File: config.mk
export PLATFORM = ihp-sg13g2
export DESIGN_NAME = gb_timer_flat
export DESIGN_NICKNAME = d
export VERILOG_FILES = /design/src/rtl/gb_timer_if.sv /design/src/rtl/gb_timer.sv /design/src/flat_wrapper.sv
export SDC_FILE = /design/constraint.sdc
export NUM_CORES = 1
export LEC_CHECK = 0
export BUFFER_PORTS_ARGS = -buffer_cell sg13g2_buf_2
export CAP_MARGIN = 10
export CORE_ASPECT_RATIO = 1.75
export CORE_UTILIZATION = 51
export CTS_CLUSTER_DIAMETER = 40
export DETAILED_ROUTE_END_ITERATION = 10
export GPL_ROUTABILITY_DRIVEN = 0
export HOLD_SLACK_MARGIN = 0.15
export MAX_ROUTING_LAYER = Metal4
export PLACE_DENSITY_LB_ADDON = 0.25
export SLEW_MARGIN = 40
export SYNTH_ARGS = -nofsm -noshare
export SYNTH_HDL_FRONTEND = slang
export SYNTH_SLANG_ARGS = --single-unit
File: constraint.sdc
create_clock -name clk -period 1.1 [get_ports clk]
set_input_delay 0.055 -clock clk [delete_from_list [all_inputs] [get_ports clk]]
set_output_delay 0.055 -clock clk [all_outputs]
set_load 0.05 [all_outputs]
File: src/rtl/gb_timer_if.sv
// CPU system-bus signals between the CPU (master) and the gb_timer responder (slave).
// Includes the timer interrupt request line towards the interrupt controller.
interface gb_timer_if;
    logic [1:0]  t_cycle;
    logic [15:0] mem_addr;
    logic        mem_enable;
    logic        mem_write;
    logic [7:0]  mem_wdata;
    logic [7:0]  mem_rdata;
    logic        mem_select;
    logic        irq_timer;

    modport master (
        output t_cycle, mem_addr, mem_enable, mem_write, mem_wdata,
        input  mem_rdata, mem_select, irq_timer
    );

    modport slave (
        input  t_cycle, mem_addr, mem_enable, mem_write, mem_wdata,
        output mem_rdata, mem_select, irq_timer
    );
endinterface

File: src/rtl/gb_timer.sv
// Game Boy DIV/TIMA/TMA/TAC timer peripheral with a one-clock timer interrupt pulse.
// Define GB_TIMER_OVERFLOW_DELAY_EN for the 4-clock overflow delay with cancel/bypass window.
module gb_timer #(
    parameter logic [15:0] BASE_ADDR = 16'hFF04
) (
    input logic       clk,
    input logic       reset_n,
    gb_timer_if.slave bus
);

`ifdef GB_TIMER_OVERFLOW_DELAY_EN
    typedef enum logic [1:0] {StIdle, StDelay, StReload} state_e;
    state_e     state_q, state_d;
    logic [1:0] dly_cnt_q, dly_cnt_d;
`endif

    logic [15:0] sys_cnt_q, sys_cnt_d;
    logic [7:0]  tima_q, tima_d;
    logic [7:0]  tma_q, tma_d;
    logic [2:0]  tac_q, tac_d;
    logic        tap_prev_q, tap_prev_d;
    logic        irq_q, irq_d;

    logic [15:0] offset;
    logic        hit;
    logic        commit;
    logic        wr_div, wr_tima, wr_tma, wr_tac;
    logic        tap_bit, tap, tap_fall;

    // Offset decode keeps the window correct for any BASE_ADDR alignment.
    assign offset  = bus.mem_addr - BASE_ADDR;
    assign hit     = (offset[15:2] == 14'd0);
    assign commit  = bus.mem_enable & bus.mem_write & hit & (bus.t_cycle == 2'd3);
    assign wr_div  = commit & (offset[1:0] == 2'd0);
    assign wr_tima = commit & (offset[1:0] == 2'd1);
    assign wr_tma  = commit & (offset[1:0] == 2'd2);
    assign wr_tac  = commit & (offset[1:0] == 2'd3);

    assign bus.mem_select = hit;
    assign bus.irq_timer  = irq_q;

    always_comb begin
        bus.mem_rdata = 8'hFF;
        if (hit) begin
            unique case (offset[1:0])
                2'd0: bus.mem_rdata = sys_cnt_q[15:8];
                2'd1: bus.mem_rdata = tima_q;
                2'd2: bus.mem_rdata = tma_q;
                2'd3: bus.mem_rdata = {5'b11111, tac_q};
            endcase
        end
    end

    always_comb begin
        unique case (tac_q[1:0])
            2'b00: tap_bit = sys_cnt_q[9];
            2'b01: tap_bit = sys_cnt_q[3];
            2'b10: tap_bit = sys_cnt_q[5];
            2'b11: tap_bit = sys_cnt_q[7];
        endcase
    end

    // Falls caused by DIV clears or TAC rewrites count too, as on the real chip.
    assign tap      = tac_q[2] & tap_bit;
    assign tap_fall = tap_prev_q & ~tap;

    always_comb begin
        sys_cnt_d  = wr_div ? 16'h0000 : sys_cnt_q + 16'd1;
        tac_d      = wr_tac ? bus.mem_wdata[2:0] : tac_q;
        tma_d      = wr_tma ? bus.mem_wdata : tma_q;
        tap_prev_d = tap;
        tima_d     = tima_q;
        irq_d      = 1'b0;
`ifdef GB_TIMER_OVERFLOW_DELAY_EN
        state_d    = state_q;
        dly_cnt_d  = dly_cnt_q;
        unique case (state_q)
            StIdle: begin
                if (wr_tima) begin
                    tima_d = bus.mem_wdata;
                end else if (tap_fall) begin
                    if (tima_q == 8'hFF) begin
                        tima_d    = 8'h00;
                        state_d   = StDelay;
                        dly_cnt_d = 2'd3;
                    end else begin
                        tima_d = tima_q + 8'd1;
                    end
                end
            end
            StDelay: begin
                dly_cnt_d = dly_cnt_q - 2'd1;
                if (wr_tima) begin
                    tima_d  = bus.mem_wdata;
                    state_d = StIdle;
                end else if (dly_cnt_q == 2'd0) begin
                    tima_d  = tma_d;
                    irq_d   = 1'b1;
                    state_d = StReload;
                end else if (tap_fall) begin
                    tima_d = tima_q + 8'd1;
                end
            end
            StReload: begin
                // TIMA writes lose here; a TMA write in this clock still lands in TIMA.
                tima_d  = tma_d;
                state_d = StIdle;
            end
            default: state_d = StIdle;
        endcase
`else
        if (wr_tima) begin
            tima_d = bus.mem_wdata;
        end else if (tap_fall) begin
            if (tima_q == 8'hFF) begin
                tima_d = tma_d;
                irq_d  = 1'b1;
            end else begin
                tima_d = tima_q + 8'd1;
            end
        end
`endif
    end

    always_ff @(posedge clk) begin
        if (!reset_n) begin
            sys_cnt_q  <= 16'h0000;
            tima_q     <= 8'h00;
            tma_q      <= 8'h00;
            tac_q      <= 3'b000;
            tap_prev_q <= 1'b0;
            irq_q      <= 1'b0;
`ifdef GB_TIMER_OVERFLOW_DELAY_EN
            state_q    <= StIdle;
            dly_cnt_q  <= 2'd0;
`endif
        end else begin
            sys_cnt_q  <= sys_cnt_d;
            tima_q     <= tima_d;
            tma_q      <= tma_d;
            tac_q      <= tac_d;
            tap_prev_q <= tap_prev_d;
            irq_q      <= irq_d;
`ifdef GB_TIMER_OVERFLOW_DELAY_EN
            state_q    <= state_d;
            dly_cnt_q  <= dly_cnt_d;
`endif
        end
    end

endmodule
File: src/flat_wrapper.sv
// flat-port wrapper written by rule: the top's interface ports become plain ports
module gb_timer_flat 
#(
    parameter logic [15:0] BASE_ADDR = 16'hFF04
)
  (clk, reset_n, bus_t_cycle, bus_mem_addr, bus_mem_enable, bus_mem_write, bus_mem_wdata, bus_mem_rdata, bus_mem_select, bus_irq_timer);
  gb_timer_if bus_i ();
  input logic clk;
  input logic reset_n;
  input wire logic [$bits(bus_i.t_cycle)-1:0] bus_t_cycle;
  input wire logic [$bits(bus_i.mem_addr)-1:0] bus_mem_addr;
  input wire logic [$bits(bus_i.mem_enable)-1:0] bus_mem_enable;
  input wire logic [$bits(bus_i.mem_write)-1:0] bus_mem_write;
  input wire logic [$bits(bus_i.mem_wdata)-1:0] bus_mem_wdata;
  output wire logic [$bits(bus_i.mem_rdata)-1:0] bus_mem_rdata;
  output wire logic [$bits(bus_i.mem_select)-1:0] bus_mem_select;
  output wire logic [$bits(bus_i.irq_timer)-1:0] bus_irq_timer;
  assign bus_i.t_cycle = bus_t_cycle;
  assign bus_i.mem_addr = bus_mem_addr;
  assign bus_i.mem_enable = bus_mem_enable;
  assign bus_i.mem_write = bus_mem_write;
  assign bus_i.mem_wdata = bus_mem_wdata;
  assign bus_mem_rdata = bus_i.mem_rdata;
  assign bus_mem_select = bus_i.mem_select;
  assign bus_irq_timer = bus_i.irq_timer;
  gb_timer #(.BASE_ADDR(BASE_ADDR)) u_core (.clk(clk), .reset_n(reset_n), .bus(bus_i));
endmodule
* Yosys cells after proc, flatten, opt, wreduce, memory -nomap -nowiden *
Index checks and enable logic that the tools add are counted.

cells by class
  reduce and logical (&&, ||, !) cells = 6
  equal/unequal tests = 8
  bitwise operators = 12
  multiplexer cells = 8
  add/sub/neg operators = 3

operator list
  operator                  count
  $mux W8                   5
  $pmux W8 S4               1
  $add A16 B1 Y16 const B   1
  $sub A16 B16 Y16 const B  1
  $logic_not A14 Y1         1
  $eq A2 B2 Y1 const B      5
  $and A1 B1 Y1             9
  $add A8 B1 Y8 const B     1
  $eq A8 B8 Y1 const B      1
  $eq A2 B1 Y1 const B      2
  $logic_not A2 Y1          2
  $pmux W1 S4               1
  $not A1 Y1                3
  $reduce_or A3 Y1          1
  $reduce_bool A2 Y1        1
  $reduce_or A2 Y1          1
  $mux W1                   1

storage, ports and cells
  logic and storage cells = 43
  bits of input ports = 30
  bits in registers = 37
  output and inout port bits = 10

* Logic depth before layout (Yosys ltp) *
  depth in word-level cells = 9
  mapped depth = 8
  mapped depth without buffers = 6

* Worst setup path after synthesis *
No wires, ideal clock.

  path type = input to register
  from = in bus_mem_addr[8]
  to = reg u_core.tac_q[1]
  buffers on the path = 1
  library setup time = 0.117 ns
  data required time = 0.983 ns
  setup slack = -0.088 ns
  cell stages on the path = 7
  arrival = 1.071 ns
  cells stage by stage = nand4_1 > nor4_2 > and2_2 > buf_8 > nand4_1 > mux2_1 > and2_1

on the way
  word-level cells in the longest chain between the ends = 5

RTL lines
  item                         RTL line            source
  from (decl)                  flat_wrapper.sv:11  input wire logic [$bits(bus_i.mem_addr)-1:0] bus_mem_addr;
  $sub A16 B16 Y16             gb_timer.sv:31      assign offset = bus.mem_addr - BASE_ADDR;
  $logic_not A14 Y1            gb_timer.sv:32      assign hit = (offset[15:2] == 14'd0);
  via bus_mem_select           flat_wrapper.sv:16  output wire logic [$bits(bus_i.mem_select)-1:0] bus_mem_select;
  $and A1 B1 Y1 (2 in series)  gb_timer.sv:33      assign commit = bus.mem_enable & bus.mem_write & hit & (bus.t_cycle == 2'd3);
  $and A1 B1 Y1                gb_timer.sv:37      assign wr_tac = commit & (offset[1:0] == 2'd3);
  to (signal assigned)         gb_timer.sv:141     tac_q <= tac_d;
  to (decl)                    gb_timer.sv:20      logic [2:0] tac_q, tac_d;

The timed path passes the listed nets, and every way through them passes these cells.
A chain may end at the register's enable or synchronous reset.

* Worst setup path in the final report *
  from = reg u_core.tima_q[3]
  to = reg u_core.tima_q[5]

on the way
  word-level cells in the longest chain between the ends = 4
  elaborated cells between the ends (all ways) = 5
  classes of those cells = 1 x add/sub; 1 x eq/ne; 3 x mux

RTL lines
  item                                                  RTL line                          source
  from (decl)                                           gb_timer.sv:18                    logic [7:0] tima_q, tima_d;
  from (signal assigned)                                gb_timer.sv:139                   tima_q <= tima_d;
  $add A8 B1 Y8 / $eq A8 B8 Y1 (equally long branches)  gb_timer.sv:119, gb_timer.sv:115
  $mux W8 *                                             gb_timer.sv:115                   if (tima_q == 8'hFF) begin
  $mux W8 *                                             gb_timer.sv:114                   end else if (tap_fall) begin
  $mux W8 *                                             gb_timer.sv:112                   if (wr_tima) begin

Every way passes the cells marked *; elsewhere a longest branch is shown, timed or not. The select of a mux whose other input is x is not followed.

==> results_dict.tcl <==
set metrics [dict create \
    pwr-share-seq_pct 70.3 \
    p_per_area_nw_per_um2 490 \
    grt_first_pass_wirelength_um 12600 \
    yosysWarningCount 1 \
    htreeDepth 3 \
    dp_worst_setup_slack_ns -0.173 \
    worst_ep_required_time_ns 1.20 \
    number_of_diodes 0 \
    clkLatencyLatePin_ns 0.23 \
    postRouteAntennaNets 0 \
    setup.reg_to_reg.worst_slack_ns -0.07 \
    timing_worst_setup_path_type "register to register" \
    max_slew.worst_pin.slew_ns 0.209 \
    tritoncts_clock_tree "built" \
    netlist.top_cell.by_area "sg13g2_dfrbpq_1" \
    cts_num_sinks 37 \
    syn_area_per_cell_um2 17.2 \
    well_tap_count 0 \
    finalPower_w 0.00260 \
    totalNegativeSetupSlack_ns -0.407 \
    cts_inserted_buffers 9 \
    detailedPlacementHpwl_um 6150 \
    floorplan.core_area_um2 7460 \
    wl_metal2_um 5140 \
    layoutNonFillerInstCount 376 \
    final.period_utilization_pct 106 \
    metal4RoutedLength_um 348 \
    remaining_drc_errors 0 \
    floorplan.initialDensity_pct 52.5 \
    path_max_fanout 8 \
    critPathCaptureType "register" \
    max_fanout_violation_count 0 \
    die_height_um 151 \
    drtPass1Iterations 4 \
    max_freq_mhz 854 \
    cpMaxStageDelayCell "sg13g2_and4_1" \
    full_die_area_um2 15300 \
    netlist_area_um2 3910 \
    finalHoldWorstSlack_ns 0.272 \
    dr_wl_metal3_um 2490 \
    worst_slack_ns -0.0709 \
    slew_headroom_pct 91.7 \
    detail_route.iter0.violations 186 \
    io_buffers 39 \
    internal_power_w 0.00221 \
    max_cap_violations 0 \
    syn_to_final_growth_pct 35.7 \
    netSwitchingPower_w 0.000389 \
    wl_per_cell_um 21.2 \
    rows 30 \
    total_routed_length_um 7980 \
    worst_setup_path_start_kind "register" \
    ir_worst_vdd_mv 4.64 \
    critical-path-max-stage-delay_ns 0.19 \
    power.share.switching_pct 14.9 \
    cpLargestDelayFamily "simple AND/OR/NAND/NOR gates" \
    final.setup_skew_ns 0.00583 \
    synth-seq-area-share_pct 46.3 \
    pin_count_of_the_biggest_net_entering_global_routing 9 \
    period_needed_ns 1.17 \
    critical_path_cell_count 7 \
    synth_cells 227 \
    die_width_um 101 \
    hold_depth 7 \
    grt_pass1_vias 1990 \
    timing.critical_path.arrival_ns 1.27 \
    vias 2015 \
    fin_nets 405 \
    clock_transition_at_the_registers_of_the_reported_paths_ns 0.04 \
    cts-root-to-sink-buffers 2 \
    grt_setup_unrepaired "true" \
    yosysUniqueCellTypes 28 \
    ys_ff_latch 37 \
    final_count_of_hold_timing_violations 0 \
    setup_viol 11 \
    status "complete, but fails checks" \
    top_level_ports 40 \
    post_route_cells_drive_above_1_share_pct 22.3 \
    initial_antenna_violation_count 0 \
    detail_route.vias_per_cell 5.36 \
    num-fill-cells 369 \
    min_path_type "input port to register" \
    gr-usage-all-layers_pct 10.8 \
    ys_top_cells_by_area "sg13g2_dfrbpq_1 46%, sg13g2_mux2_1 7.4%, sg13g2_nor2_1 6.3%, sg13g2_mux4_1 3.9%, sg13g2_o21ai_1 3.7%" \
    yosys.area.top_type_share_pct 46.3 \
    violated_checks "setup timing" \
    clock-root-buffer "sg13g2_buf_4" \
    grt_overflow 0 \
    logic_pwr_share_pct 5.9 \
    worst-path-buf-inv 1 \
    share_clk_of_total_power_pct 23.9 \
    crit_path_cell_trace "and4_1 > and2_1 > and3_1 > and2_2 > buf_1 > a21oi_2 > nor3_2" \
    yosys_most_used_dff "sg13g2_dfrbpq_1" \
    p_leak_nw 162 \
    post-place-cells 344 \
    final_max_slew_viol_count 0 \
    r2r_cells 7 \
]
what timing repair did:
| action | CTS | global route |
|---|---|---|
| cloned | 0 | 0 |
| setup buffers | 3 | 8 |
| hold endpoints to repair | 16 | 0 |
| endpoints found under the setup margin | 12 | 21 |
| resized for setup | 5 | 20 |
| hold buffers | 9 | 0 |
| pin swaps | 4 | 13 |
layout make-up:
cell class	instances	area [um^2]	share of cell area, %
clock buffers	9	131	2.46
clock inverters	3	16.3	0.307
inverters	6	32.7	0.615
multi-input cells	171	1980	37.3
flip-flops and latches	37	1820	34.2
tie cells	37	269	5.05
repair buffers	113	1060	20.0
routing by layer:
| layer | part of all wire (%) | GRT usage, % | vias up |
|---|---|---|---|
| Metal5 | 0 | - | - |
| Metal1 | - | - | 1082 |
| Metal2 | 64 | 25.0 | 868 |
| Metal4 | 4.4 | 0.134 | 0 |
| Metal3 | 31 | 8.48 | 65 |
power groups by stage:
stage / clock [W] / sequential [W] / combinational [W]
floorplan: 0 / 0.00185 / 0.0000728
global placement: 0 / 0.00185 / 0.000128
detailed placement: 0 / 0.00185 / 0.000129
CTS: 0.000637 / 0.00183 / 0.000149
global route: 0.000689 / 0.00183 / 0.000168
finish: 0.000621 / 0.00183 / 0.000153
worst reg2reg max path, stage delays in order, from the launching register on:
cell and delay, ns:
sg13g2_dfrbpq_1 0.18, sg13g2_and4_1 0.19, sg13g2_and2_1 0.12, sg13g2_and3_1 0.14
sg13g2_and2_2 0.16, sg13g2_buf_1 0.10, sg13g2_a21oi_2 0.07, sg13g2_nor3_2 0.10
layout by cell type, fill, tap and decap left out, types with 3 or more instances in the layout:
cell type	instances
sg13g2_buf_1	49
sg13g2_buf_2	47
sg13g2_mux4_1	4
sg13g2_inv_1	9
sg13g2_xor2_1	9
sg13g2_or2_1	5
sg13g2_nor2_1	32
sg13g2_nand4_1	13
sg13g2_dfrbpq_1	34
sg13g2_buf_4	15
sg13g2_o21ai_1	16
sg13g2_nand2b_1	8
sg13g2_nor3_2	3
sg13g2_nand3_1	8
sg13g2_dfrbpq_2	3
sg13g2_and2_1	12
sg13g2_tiehi	37
sg13g2_nand2_1	8
sg13g2_nor3_1	4
sg13g2_and2_2	3
sg13g2_a221oi_1	4
sg13g2_mux2_1	16
sg13g2_dlygate4sd3_1	9
sg13g2_xnor2_1	7
sg13g2_a21oi_2	3
path summary, 6_finish.rpt:
kind                                       start           endpoint
worst max-delay path            u_core.tima_q[3]   u_core.tima_q[5]
worst min-delay path             bus_mem_addr[1]   u_core.tima_q[6]
worst max register to register  u_core.tima_q[3]   u_core.tima_q[5]
worst min register to register   u_core.tac_q[2]  u_core.tap_prev_q
kinds of logic after synthesis:
| group | synth area share (%) |
|---|---|
| AOI/OAI and AO/OA | 6.44 |
| other | 0.185 |
| and+or+nand+nor | 25.4 |
| xor gates and xnor gates | 5.93 |
| muxes | 11.3 |
| buffers and inverters | 4.40 |
| DFF | 46.3 |
registers in the layout, indices dropped and copies added, names as in the netlist:
| register | cells |
|---|---|
| u_core.tac_q | 3 |
| u_core.sys_cnt_q | 16 |
| u_core.bus.irq_timer | 1 |
| u_core.tma_q | 8 |
| u_core.tap_prev_q | 1 |
| u_core.tima_q | 8 |
synth_stat cells, types with 7 or more instances:
| cell type | n |
|---|---|
| sg13g2_and2_1 | 14 |
| sg13g2_buf_1 | 7 |
| sg13g2_dfrbpq_1 | 37 |
| sg13g2_mux2_1 | 16 |
| sg13g2_nand2_1 | 10 |
| sg13g2_nand2b_1 | 9 |
| sg13g2_nand3_1 | 8 |
| sg13g2_nand4_1 | 13 |
| sg13g2_nor2_1 | 34 |
| sg13g2_nor3_1 | 7 |
| sg13g2_o21ai_1 | 16 |
| sg13g2_xnor2_1 | 7 |
| sg13g2_xor2_1 | 9 |
through the flow:
step           area [um^2]  util [%]
2_1_floorplan         4180         -
3_3_place_gp          4820      64.7
3_5_place_dp          4820      64.7
4_1_cts               5150      69.1
5_1_grt               5310      71.2
6_report              5310      71.2
Note: power is estimated with default switching activity, not from simulation.
